`src/rtl/n_bit_array_multiplier.sv`:
```
// Unsigned N x N array multiplier built from AND-gate partial products and
// rows of ripple-carry adder cells. PROD is purely combinational. PROD_R is a
// registered copy with an asynchronous active-low clear.

// One-bit half adder cell; it sits at the LSB of each adder row.
module half_adder (
    input  logic a,
    input  logic b,
    output logic s,
    output logic co
);
    assign s  = a ^ b;
    assign co = a & b;
endmodule

// One-bit full adder cell; it fills every adder row position above the LSB.
module full_adder (
    input  logic a,
    input  logic b,
    input  logic ci,
    output logic s,
    output logic co
);
    assign s  = a ^ b ^ ci;
    assign co = (a & b) | (ci & (a ^ b));
endmodule

module n_bit_array_multiplier #(
    parameter int unsigned N = 8
) (
    input  logic           clk,
    input  logic           reset_n,
    input  logic [N-1:0]   A,
    input  logic [N-1:0]   B,
    output logic [2*N-1:0] PROD,
    output logic [2*N-1:0] PROD_R
);

    // pp[i][j] = A[j] & B[i]
    logic [N-1:0] pp    [N];
    // acc[i] = {row carry-out, row sum bits}. Bit 0 is final product bit i,
    // and bits N:1 are the shifted input to the next row.
    logic [N:0]   acc   [N];
    // Ripple carries inside rows 1..N-1.
    logic [N-1:0] carry [1:N-1];

    for (genvar i = 0; i < N; i++) begin : g_pp
        assign pp[i] = A & {N{B[i]}};
    end

    // Row 0 has nothing to add to, so it passes straight through.
    assign acc[0] = {1'b0, pp[0]};

    for (genvar i = 1; i < N; i++) begin : g_row
        for (genvar j = 0; j < N; j++) begin : g_cell
            if (j == 0) begin : g_ha
                half_adder u_ha (
                    .a  (pp[i][0]),
                    .b  (acc[i-1][1]),
                    .s  (acc[i][0]),
                    .co (carry[i][0])
                );
            end else begin : g_fa
                full_adder u_fa (
                    .a  (pp[i][j]),
                    .b  (acc[i-1][j+1]),
                    .ci (carry[i][j-1]),
                    .s  (acc[i][j]),
                    .co (carry[i][j])
                );
            end
        end
        assign acc[i][N] = carry[i][N-1];
    end

    for (genvar i = 0; i < N; i++) begin : g_prod_lo
        assign PROD[i] = acc[i][0];
    end
    assign PROD[2*N-1:N] = acc[N-1][N:1];

    // Registered product; reset clears it immediately without waiting for clk.
    always_ff @(posedge clk or negedge reset_n) begin
        if (!reset_n) begin
            PROD_R <= '0;
        end else begin
            PROD_R <= PROD;
        end
    end

endmodule

```
`config.mk`:
```
export PLATFORM = asap7
export DESIGN_NAME = n_bit_array_multiplier
export DESIGN_NICKNAME = d
export VERILOG_FILES = /design/src/rtl/n_bit_array_multiplier.sv
export SDC_FILE = /design/constraint.sdc
export NUM_CORES = 1
export LEC_CHECK = 0
export BUFFER_PORTS_ARGS = -buffer_cell BUFx2_ASAP7_75t_R
export CAP_MARGIN = 20
export CORE_ASPECT_RATIO = 1.1
export CORE_MARGIN = 1
export CORE_UTILIZATION = 45
export CORNER = TC
export CTS_CLUSTER_DIAMETER = 10
export DETAILED_ROUTE_END_ITERATION = 12
export PLACE_DENSITY_LB_ADDON = 0.1
export SYNTH_ARGS = -nofsm -noshare
export SYNTH_HDL_FRONTEND = slang
export SYNTH_SLANG_ARGS = --single-unit
export TNS_END_PERCENT = 10
```
`constraint.sdc`:
```
# times in ps, capacitances in fF
create_clock -name clk -period 1849 [get_ports clk]
set_input_delay 369.8 -clock clk [delete_from_list [all_inputs] [get_ports clk]]
set_output_delay 369.8 -clock clk [all_outputs]
set_load 2 [all_outputs]
```
## Yosys cells after proc, flatten, opt, wreduce, memory -nomap -nowiden

Index checks and enable logic that the tools add are counted.

- Register bits: 16
- Input port bits: 18
- Logic and storage cells: 265

- Bitwise gates (word level): 264

Operators by type and width:

| cell | number |
|---|---|
| bitwise AND 1 bit | 104 |
| XOR 1 bit | 104 |
| bitwise AND 8 bit | 8 |
| bitwise OR 1 bit | 48 |

## Depth between registers and ports, before layout

Gate-level depths: netlist of run 1.

- Depth in word-level cells: 40
- Gate-level depth with buffers: 42
- Gate-level depth less buffers: 40

## By module

Synthesis of run 1 repeated with hierarchy kept, for this count alone.

- Cells, all modules: 275
- Area total of the unflattened synthesis: 32.601 sq um

Modules (own cells, without submodules):

| module | times used | cells each | area an instance (sq um) | sequential area each (sq um) |
|---|---|---|---|---|
| full_adder | 49 | 3 | 0.350 | 0.000 |
| n_bit_array_multiplier | 1 | 114 | 13.618 | 6.065 |
| half_adder | 7 | 2 | 0.262 | 0.000 |

## Worst setup path before layout of run 1

OpenSTA, ideal clock, no wires.

- Path kind: input to output
- From: input port B[0]
- To: output port PROD[14]
- Data arrival time: 1392.0 ps
- Required time: 1479.2 ps
- Path slack: 87.2 ps
- Stages on the path: 42
- Path through: BUFx6f > AND2x2 > AND3x1 > INVx1 > FAx1 > FAx1 > INVx1 > FAx1 > INVx1 > FAx1 > INVx1 > FAx1 > INVx1 > FAx1 > INVx1 > FAx1 > INVx1 > FAx1 > (+6 left out) > INVx1 > FAx1 > INVx1 > FAx1 > INVx1 > FAx1 > INVx1 > FAx1 > INVx1 > FAx1 > INVx1 > FAx1 > INVx1 > FAx1 > INVx1 > FAx1 > INVx1 > BUFx2

- Word-level cells in the longest chain between the ends: 39

Ends and longest elaborated chain:

| element | RTL line | RTL |
|---|---|---|
| start: declaration | 34 | `input logic [N-1:0] B,` |
| bitwise AND 8 bit * | 48 | `assign pp[i] = A & {N{B[i]}};` |
| bitwise AND 1 bit or XOR 1 bit (tied branches) | 13, 24, 25 |  |
| bitwise AND 1 bit | 25 | `assign co = (a & b) \| (ci & (a ^ b));` |
| bitwise OR 1 bit | 25 |  |
| bitwise AND 1 bit or XOR 1 bit (tied branches) | 25, 24 |  |
| bitwise OR 1 bit or XOR 1 bit (tied branches) | 25, 24 |  |
| bitwise AND 1 bit or XOR 1 bit (tied branches) | 25, 24 |  |
| bitwise OR 1 bit or XOR 1 bit (tied branches) | 25, 24 |  |
| (+23 left out) | n/a |  |
| bitwise OR 1 bit (tied with other cells) | 25 |  |
| bitwise AND 1 bit or XOR 1 bit (tied branches) | 25, 24 |  |
| bitwise OR 1 bit or XOR 1 bit (tied branches) | 25 |  |
| bitwise AND 1 bit or XOR 1 bit (tied branches) | 25, 24 |  |
| bitwise OR 1 bit or XOR 1 bit (tied branches) | 25 |  |
| bitwise AND 1 bit | 25 |  |
| bitwise OR 1 bit | 25 |  |
| XOR 1 bit * | 24 | `assign s = a ^ b ^ ci;` |
| end: declaration | 35 | `output logic [2*N-1:0] PROD,` |

Mark *: on every way between the ends. The rest lies on a longest branch, timed or not.

## Worst setup path in the final report of run 1

- From: input port A[0]
- To: output port PROD[14]

- Word-level cells in the longest chain between the ends: 39

Ends and longest elaborated chain:

| element | RTL line | RTL |
|---|---|---|
| start: declaration | 33 | `input logic [N-1:0] A,` |
| bitwise AND 8 bit | 48 |  |
| bitwise AND 1 bit | 13 | `assign co = a & b;` |
| bitwise AND 1 bit | 25 |  |
| bitwise OR 1 bit | 25 |  |
| bitwise AND 1 bit or XOR 1 bit (tied branches) | 25, 24 |  |
| bitwise OR 1 bit or XOR 1 bit (tied branches) | 25, 24 |  |
| bitwise AND 1 bit or XOR 1 bit (tied branches) | 25, 24 |  |
| bitwise OR 1 bit or XOR 1 bit (tied branches) | 25, 24 |  |
| (+23 left out) | n/a |  |
| bitwise OR 1 bit (tied with other cells) | 25 |  |
| bitwise AND 1 bit or XOR 1 bit (tied branches) | 25, 24 |  |
| bitwise OR 1 bit or XOR 1 bit (tied branches) | 25 |  |
| bitwise AND 1 bit or XOR 1 bit (tied branches) | 25, 24 |  |
| bitwise OR 1 bit or XOR 1 bit (tied branches) | 25 |  |
| bitwise AND 1 bit | 25 |  |
| bitwise OR 1 bit | 25 |  |
| XOR 1 bit * | 24 |  |

Marked as above.

==> run metrics, run 1 <==
Worst Tran Pin Value=68.9 ps; Remaining Overflow, GRT=0; area of all placed cells without fillers=36.6 um2; gpl congestion=0.504; leading cell types by count after synthesis=INVx1, AND2x2, FAx1; Async S/R FF share, synth=100%; clk buf depth=2; CP required=1479 ps; vias in the first global route=2071; max-cap viol count=0; core outline area=68.6 um2; synthesized flop and latch total=16; Hold Fails Final Rpt=0; crit path DAT=1406 ps; final setup vio count=0; CP Launch Type=primary input; DR WL M4=33 um; Worst path max stage delay=57 ps; TritonCTS buffer count=3; Synth area leaders=FAx1, DFFASRHQNx1, INVx1; clock period minus worst slack=1776 ps; crit path max-delay cell type=FAx1; crit path capture type=output pin; fraction of layout instances using a drive strength above 1=35.6%; Post-DP Area=35.5 um2; DR DRC count=0; DRT M2 WL=155 um; Cell Area, Synth=31.5 um2; antenna-violating nets left=0; Vias/cell=4.90; Die X=9.98 um; Primary FF master, synth=DFFASRHQNx1; Slew Limit Fails=0; Max Clk Rate=563 MHz; peak supply drop=0.996 mV; via count=1979; Post-Syn Area per Cell=0.107 um2; post-DP HPWL=415 um; Ys Warns=1; CTS H-Tree Depth=1; RSZ-0062 raised after global routing=true; first-pass GRT wire length=807 um; count leader, synth=INVx1; CP bufs+invs=21; post-DR wirelength/cell=1.07 um; Slew HR=78.5%; Gate Count Post-Synth=293; clock sink count=16; Crit path max-delay family=adder cells; Largest Register=PROD_R; top layer reached by signal wires=M5; die area=107 um2; Largest register FFs=16; Tcrit/Tclk final=96.0%; CP Class=in -> out; pwr dens=4180 nW/um2; Most common cell on crit path=FAx1; Largest regs=PROD_R (16); Pre-antenna DRT Iters=4; Synth area leader=FAx1; Layout Nets=405; sequential share of the synthesized area=19.3%; Die Ht=10.8 um; Hold Path Class=in -> async; Routed M3 length=218 um; Yosys top cell area share=29.8%; static leakage=23.1 nW; Pwr Total=153 uW; Total Wirelength=432 um; Critical Path Fanout Max=4; Starting Density=45.9%; clock transition at the registers of the reported paths=31 ps; area grow syn2layout=16.2%; status=finished, final reports clean; row cnt=32; GRT Total Usage=5.66%; CTS tree=built; CTS root buffer=BUFx2; number of buffers added on ports=49; Yosys cell types=24; largest net degree at the start of global routing=17; IO Pins=50; Ant. Diodes=0; initial detailed-routing violation count=34
-- how the worst max path moves through the flow --
stage,start,endpoint,slack [ps],cells after the start
6_report,A[0],PROD[14],73,42
5_1_grt,A[0],PROD[14],-0.6,42
4_1_cts,A[0],PROD[14],31,42
3_5_place_dp,A[0],PROD[14],35,42
3_3_place_gp,A[0],PROD[14],46,42
2_1_floorplan,B[0],PROD[14],87,42
-- through the flow --
step                setup WS, ps  instances  utilization (%)  hold WS (ps)  TNS (ps)
floorplan                   87.2        308                -           349         0
global placement            45.8        396             51.8           379         0
detailed placement          34.7        396             51.8           380         0
CTS                         31.1        400             52.3           324         0
global route              -0.579        404             53.4           322    -0.579
finish                      73.4        404             53.4           324         0
-- metal layers --
| metal | vias up | track usage [%] |
|---|---|---|
| M7 | - | 0 |
| M3 | 65 | 12.0 |
| M4 | 28 | 1.53 |
| M1 | 753 | - |
| M5 | 0 | 2.58 |
| M2 | 1133 | 11.5 |
| M6 | 0 | 0 |
-- cells in the final DEF (no fill, tap or decap), types with 2 or more instances in the layout --
cell,instances
AOI21x1,5
OAI21x1,2
BUFx2,48
TIEHIx1,16
DFFASRHQNx1,16
FAx1,46
XNOR2x2,3
INVx2,2
AND2x2,53
NOR2x1,5
AND3x1,10
XNOR2x1,2
NAND2x1,4
BUFx3,8
INVx1,109
-- final cells by class --
class,instances,area [um2]
Tie cell,16,0.700
Multi-Input combinational cell,138,18.3
Clock buffer,4,0.394
Timing Repair Buffer,55,4.39
Sequential cell,16,6.07
Tap cell,64,1.87
Fill cell,462,32.0
Inverter,111,4.88
-- cells by family (layout without fill, tap and decap cells) --
kind of cell             Yosys count  after routing  share of synthesized area, %
buffers and inverters            138            170                          22.6
AND/OR/NAND/NOR                   74             74                          20.6
adder cells (fa/ha/maj)           47             47                          30.2
flip-flops                        16             16                          19.3
AO/OA/AOI/OAI                     12             12                          4.54
XOR/XNOR                           5              5                          2.64
other                              1             16                         0.139
-- what timing repair did --
| item | 4_1_cts | 5_1_grt |
|---|---|---|
| endpoints found under the setup margin | 0 | 2 |
| setup buffers | 0 | 4 |
| gates resized for setup | 0 | 11 |
| hold buffers | 0 | 0 |
-- where the power goes --
part           switching (mW)  internal (mW)  total [mW]
registers             0.00112         0.0183      0.0194
clock network         0.00329        0.00348     0.00676
logic                  0.0738         0.0531       0.127
Power figures use the tool's default switching activity.
==> run 2: changes to the inputs <==
--- a/config.mk
+++ b/config.mk
@@ -11,6 +11,7 @@
 export CORE_MARGIN = 1
 export CORE_UTILIZATION = 45
 export CORNER = TC
+export CTS_BUF_LIST = BUFx2_ASAP7_75t_R
 export CTS_CLUSTER_DIAMETER = 10
 export DETAILED_ROUTE_END_ITERATION = 12
 export PLACE_DENSITY_LB_ADDON = 0.1
==> run metrics, run 2 (synthesis results as in run 1) <==
max-cap viol count=0 (unchanged); # hold bufs at CTS=0 (unchanged); Vias/cell=4.84 (was 4.90); pwr dens=4150 nW/um2 (was 4180 nW/um2); peak supply drop=0.995 mV (was 0.996 mV); number of buffers added on ports=49 (unchanged); commonest non-fill, non-tap cells in the layout=INVx1, AND2x2, BUFx2 (unchanged); row cnt=32 (unchanged); Routed M3 length=217 um (was 218 um); Hold Path Class=in -> async (unchanged); Levels on crit path=42 (unchanged); crit path DAT=1405 ps (was 1406 ps); DR DRC count=0 (unchanged); Placed Instances=396 (unchanged); Worst path max stage delay=57 ps (about the same); clk buf depth=2 (unchanged); largest net degree at the start of global routing=17 (unchanged); most common cell after layout, fill and taps aside=INVx1 (unchanged); CTS H-Tree Depth=1 (unchanged); Tcrit/Tclk final=96.0% (about the same); Multi-input gate area=18.3 um2 (unchanged); Largest register FFs=16 (unchanged); status=finished, final reports clean (unchanged); initial detailed-routing violation count=34 (unchanged); core outline area=68.6 um2 (unchanged); CP required=1479 ps (about the same); DR WL M4=33 um (unchanged); Worst Tran Pin Value=68.6 ps (was 68.9 ps); Reg area=6.07 um2 (unchanged); Largest regs=PROD_R (16) (unchanged); Total Wirelength=431 um (was 432 um); Pre-antenna DRT Iters=4 (unchanged); CP Launch Type=primary input (unchanged); static leakage=22.9 nW (was 23.1 nW); Critical Path End=PROD[14] (unchanged); vias in the first global route=2074 (was 2071); RSZ-0062 raised after global routing=true (unchanged); CP bufs+invs=21 (unchanged); Ant. Diodes=0 (unchanged); via count=1957 (was 1979); gpl congestion=0.504 (unchanged); CTS root buffer=BUFx2 (unchanged); Slew Limit Fails=0 (unchanged); final setup vio count=0 (unchanged); Fill cells=462 (unchanged); top layer reached by signal wires=M5 (unchanged); crit path from=A[0] (unchanged); fraction of layout instances using a drive strength above 1=35.6% (unchanged); Slew HR=78.6% (was 78.5%); clock period minus worst slack=1775 ps (was 1776 ps); clock sink count=16 (unchanged); Most common cell on crit path=FAx1 (unchanged); CTS tree=built (unchanged); Pwr Total=151 uW (was 153 uW); Starting Density=45.9% (unchanged); Max Clk Rate=563 MHz (about the same); clock transition at the registers of the reported paths=31 ps (about the same); Critical Path Fanout Max=4 (unchanged); CP Class=in -> out (unchanged); DRT M2 WL=156 um (was 155 um); Cell Count, Final, Fillers Out=404 (unchanged); TritonCTS buffer count=3 (unchanged); Crit path max-delay family=adder cells (unchanged); antenna-violating nets left=0 (unchanged); crit path capture type=output pin (unchanged); Die Ht=10.8 um (unchanged); Die X=9.98 um (unchanged); Layout Nets=405 (unchanged); Largest Register=PROD_R (unchanged); post-DR wirelength/cell=1.07 um (about the same); area grow syn2layout=15.9% (was 16.2%); first-pass GRT wire length=807 um (unchanged); crit path max-delay cell type=FAx1 (unchanged); die area=107 um2 (unchanged); Hold Fails Final Rpt=0 (unchanged); IO Pins=50 (unchanged); Remaining Overflow, GRT=0 (unchanged); GRT Total Usage=5.66% (unchanged); post-DP HPWL=415 um (unchanged)
==> run 2: cell count changes in the layout (fill, tap and decap cells not counted) <==
cell / delta
BUFx8: -1
INVx2: +1
==> run 2: metal layers <==
layer | vias to the layer above | GRT usage [%]
M1 | 753 | -
M2 | 1107 | 11.5
M3 | 69 | 12.0
M4 | 28 | 1.53
M5 | 0 | 2.58
M6 | 0 | 0
M7 | - | 0
==> run 2: repair_timing <==
item,4_1_cts,5_1_grt
endpoints found under the hold margin,0,0
setup buffers,0,4
setup endpoints to repair,0,2
gates resized for setup,0,11
==> run 2: where the power goes <==
| part | switching, mW | total, mW | internal, mW |
|---|---|---|---|
| Sequential | 0.00112 | 0.0194 | 0.0183 |
| Clock | 0.00338 | 0.00520 | 0.00182 |
| Combinational | 0.0737 | 0.127 | 0.0531 |
==> run 2: final cells by class <==
cell class	count	area share, %
inverters	111	13.4
tie cells	16	1.92
flip-flops and latches	16	16.6
well taps	64	5.11
clock inverters	1	0.160
repair buffers	55	12.0
clock buffers	3	0.599
multi-input cells	138	50.2
==> run 2: worst min path at each step <==
stage / from / slack [ps] / end
3_3_place_gp: reset_n / 379 / PROD_R[14]
6_report: reset_n / 324 / PROD_R[14]
4_1_cts: reset_n / 324 / PROD_R[14]
3_5_place_dp: reset_n / 380 / PROD_R[14]
5_1_grt: reset_n / 322 / PROD_R[14]
2_1_floorplan: reset_n / 349 / PROD_R[0]
==> run 2: per-stage QoR <==
step | utilization (%) | TNS, ps | area [um2] | hold WS (ps) | setup WS (ps)
floorplan | - | 0 | 32.1 | 349 | 87.2
global placement | 51.8 | 0 | 35.5 | 379 | 45.8
detailed placement | 51.8 | 0 | 35.5 | 380 | 34.7
CTS | 52.2 | 0 | 35.8 | 324 | 31.1
global route | 53.2 | -0.579 | 36.5 | 322 | -0.579
finish | 53.2 | 0 | 36.5 | 324 | 74.1
==> run 3: changes to the inputs <==
--- a/config.mk
+++ b/config.mk
@@ -14,6 +14,7 @@
 export CTS_BUF_LIST = BUFx2_ASAP7_75t_R
 export CTS_CLUSTER_DIAMETER = 10
 export DETAILED_ROUTE_END_ITERATION = 12
+export GPL_ROUTABILITY_DRIVEN = 0
 export PLACE_DENSITY_LB_ADDON = 0.1
 export SYNTH_ARGS = -nofsm -noshare
 export SYNTH_HDL_FRONTEND = slang
==> constraint.sdc (replaced) <==
# times in ps, capacitances in fF
create_clock -name clk -period 1430 [get_ports clk]
set_input_delay 286 -clock clk [delete_from_list [all_inputs] [get_ports clk]]
set_output_delay 286 -clock clk [all_outputs]
set_load 2 [all_outputs]
==> run metrics, run 3 (synthesis results as in run 1) <==
DR DRC count=0 (unchanged); Placed Instances=424 (was 396); Fill cells=434 (was 462); vias in the first global route=2197 (was 2074); Hold Fails Final Rpt=0 (unchanged); peak supply drop=1.46 mV (was 0.995 mV); M2 Track Usage GR=12.7% (was 11.5%); Worst path max stage delay=55 ps (was 57 ps); Hold Path Class=in -> async (unchanged); area grow syn2layout=23.4% (was 15.9%); post-DP HPWL=446 um (was 415 um); IO Pins=50 (unchanged); Largest register FFs=16 (unchanged); Layout Nets=430 (was 405); status=complete, but fails checks (was finished, final reports clean); Cell Count, Final, Fillers Out=429 (was 404); Die X=9.98 um (unchanged); antenna-violating nets left=0 (unchanged); CTS H-Tree Depth=1 (unchanged); via count=2027 (was 1957); Slew HR=78.2% (was 78.6%); GRT Total Usage=6.14% (was 5.66%); first-pass GRT wire length=879 um (was 807 um); Post-Route Utilization=56.7% (was 53.2%); Hold Slack=239 ps (was 324 ps); Top Usage Layer GRT=M3 (unchanged); Slew Limit Fails=0 (unchanged); crit path capture type=output pin (unchanged); Pwr Total=213 uW (was 151 uW); Vias/cell=4.72 (was 4.84); GR Util M4=1.72% (was 1.53%); Multi-input gate area=18.3 um2 (unchanged); Worst Tran Pin Value=69.9 ps (was 68.6 ps); die area=107 um2 (unchanged); commonest non-fill, non-tap cells in the layout=INVx1, AND2x2, FAx1 (was INVx1, AND2x2, BUFx2); Max Clk Rate=627 MHz; Critical Path Fanout Max=2 (was 4); CP Launch Type=primary input (unchanged); crit path from=A[0] (unchanged); largest net degree at the start of global routing=17 (unchanged); core outline area=68.6 um2 (unchanged); Largest Register=PROD_R (unchanged); pwr dens=5480 nW/um2 (was 4150 nW/um2); failing checks=negative setup slack; initial detailed-routing violation count=50 (was 34); final worst setup slack=-165 ps (was 74.1 ps); CTS tree=built (unchanged); row cnt=32 (unchanged); clock period minus worst slack=1595 ps; final setup vio count=5 (was 0); most common cell after layout, fill and taps aside=INVx1 (unchanged); fraction of layout instances using a drive strength above 1=39.7% (was 35.6%); clock sink count=16 (unchanged); Remaining Overflow, GRT=0 (unchanged); GR Util M3=13.2% (was 12.0%); post-DR wirelength/cell=1.06 um (was 1.07 um); RSZ-0062 raised after global routing=true (unchanged); CTS root buffer=BUFx2 (unchanged); crit path max-delay cell type=FAx1 (unchanged); CP required=1144 ps (was 1479 ps); Ant. Diodes=0 (unchanged); crit path DAT=1309 ps (was 1405 ps); Reg area=6.07 um2 (unchanged); Starting Density=45.9% (unchanged); static leakage=26.2 nW (was 22.9 nW); Tcrit/Tclk final=112%; Pre-antenna DRT Iters=2 (was 4); Total Wirelength=453 um (was 431 um); clock transition at the registers of the reported paths=32 ps (was 31 ps); clk buf depth=2 (unchanged); max-cap viol count=0 (unchanged); TritonCTS buffer count=3 (unchanged); number of buffers added on ports=49 (unchanged); Critical Path End=PROD[14] (unchanged); Largest regs=PROD_R (16) (unchanged); CP Class=in -> out (unchanged); Die Ht=10.8 um (unchanged)
## run 3: worst min-delay path by stage
stage,to,slack [ps],cells after the start
after floorplan,PROD_R[0],265,0
after global placement,PROD_R[13],295,1
after detailed placement,PROD_R[13],296,1
after CTS,PROD_R[13],241,1
after global routing,PROD_R[13],240,1
final,PROD_R[13],239,1
## run 3: final cells by class
cell class | instances | area share, %
Sequential cell | 16 | 15.6
Multi-Input combinational cell | 138 | 47.1
Timing Repair Buffer | 80 | 17.4
Inverter | 111 | 12.5
Tie cell | 16 | 1.80
Clock buffer | 3 | 0.563
Clock inverter | 1 | 0.150
Tap cell | 64 | 4.80
## run 3: routing by layer
metal  wire, um  vias to the layer above
M7            0                        -
M6            0                        0
M5           22                        0
M4           40                       26
M3          234                       79
M2          156                     1121
M1            -                      801
## run 3: per-stage QoR
stage	cell area (um2)	TNS (ps)	setup slack (ps)
floorplan	32.2	-457	-145
global placement	38.0	-664	-184
detailed placement	38.0	-720	-194
CTS	38.8	-654	-183
global route	38.9	-1032	-251
finish	38.9	-542	-165
## run 3: report_power, final
part	switching (mW)	internal, mW	leakage [nW]
clock	0.00438	0.00235	0.256
combinational	0.0982	0.0830	23.1
sequential	0.00144	0.0236	2.82
## run 3: what timing repair did
action	4_1_cts	5_1_grt
hold buffers	0	0
gates resized for setup	14	1
pin swaps	10	0
setup buffers	1	0
setup endpoints to repair	6	7
## run 3: critical path: cells and delay by family
kind / cells / cell delay, ps
adders and majority gates: 19 / 602
buffers and inverters: 21 / 375
and+or+nand+nor: 2 / 41
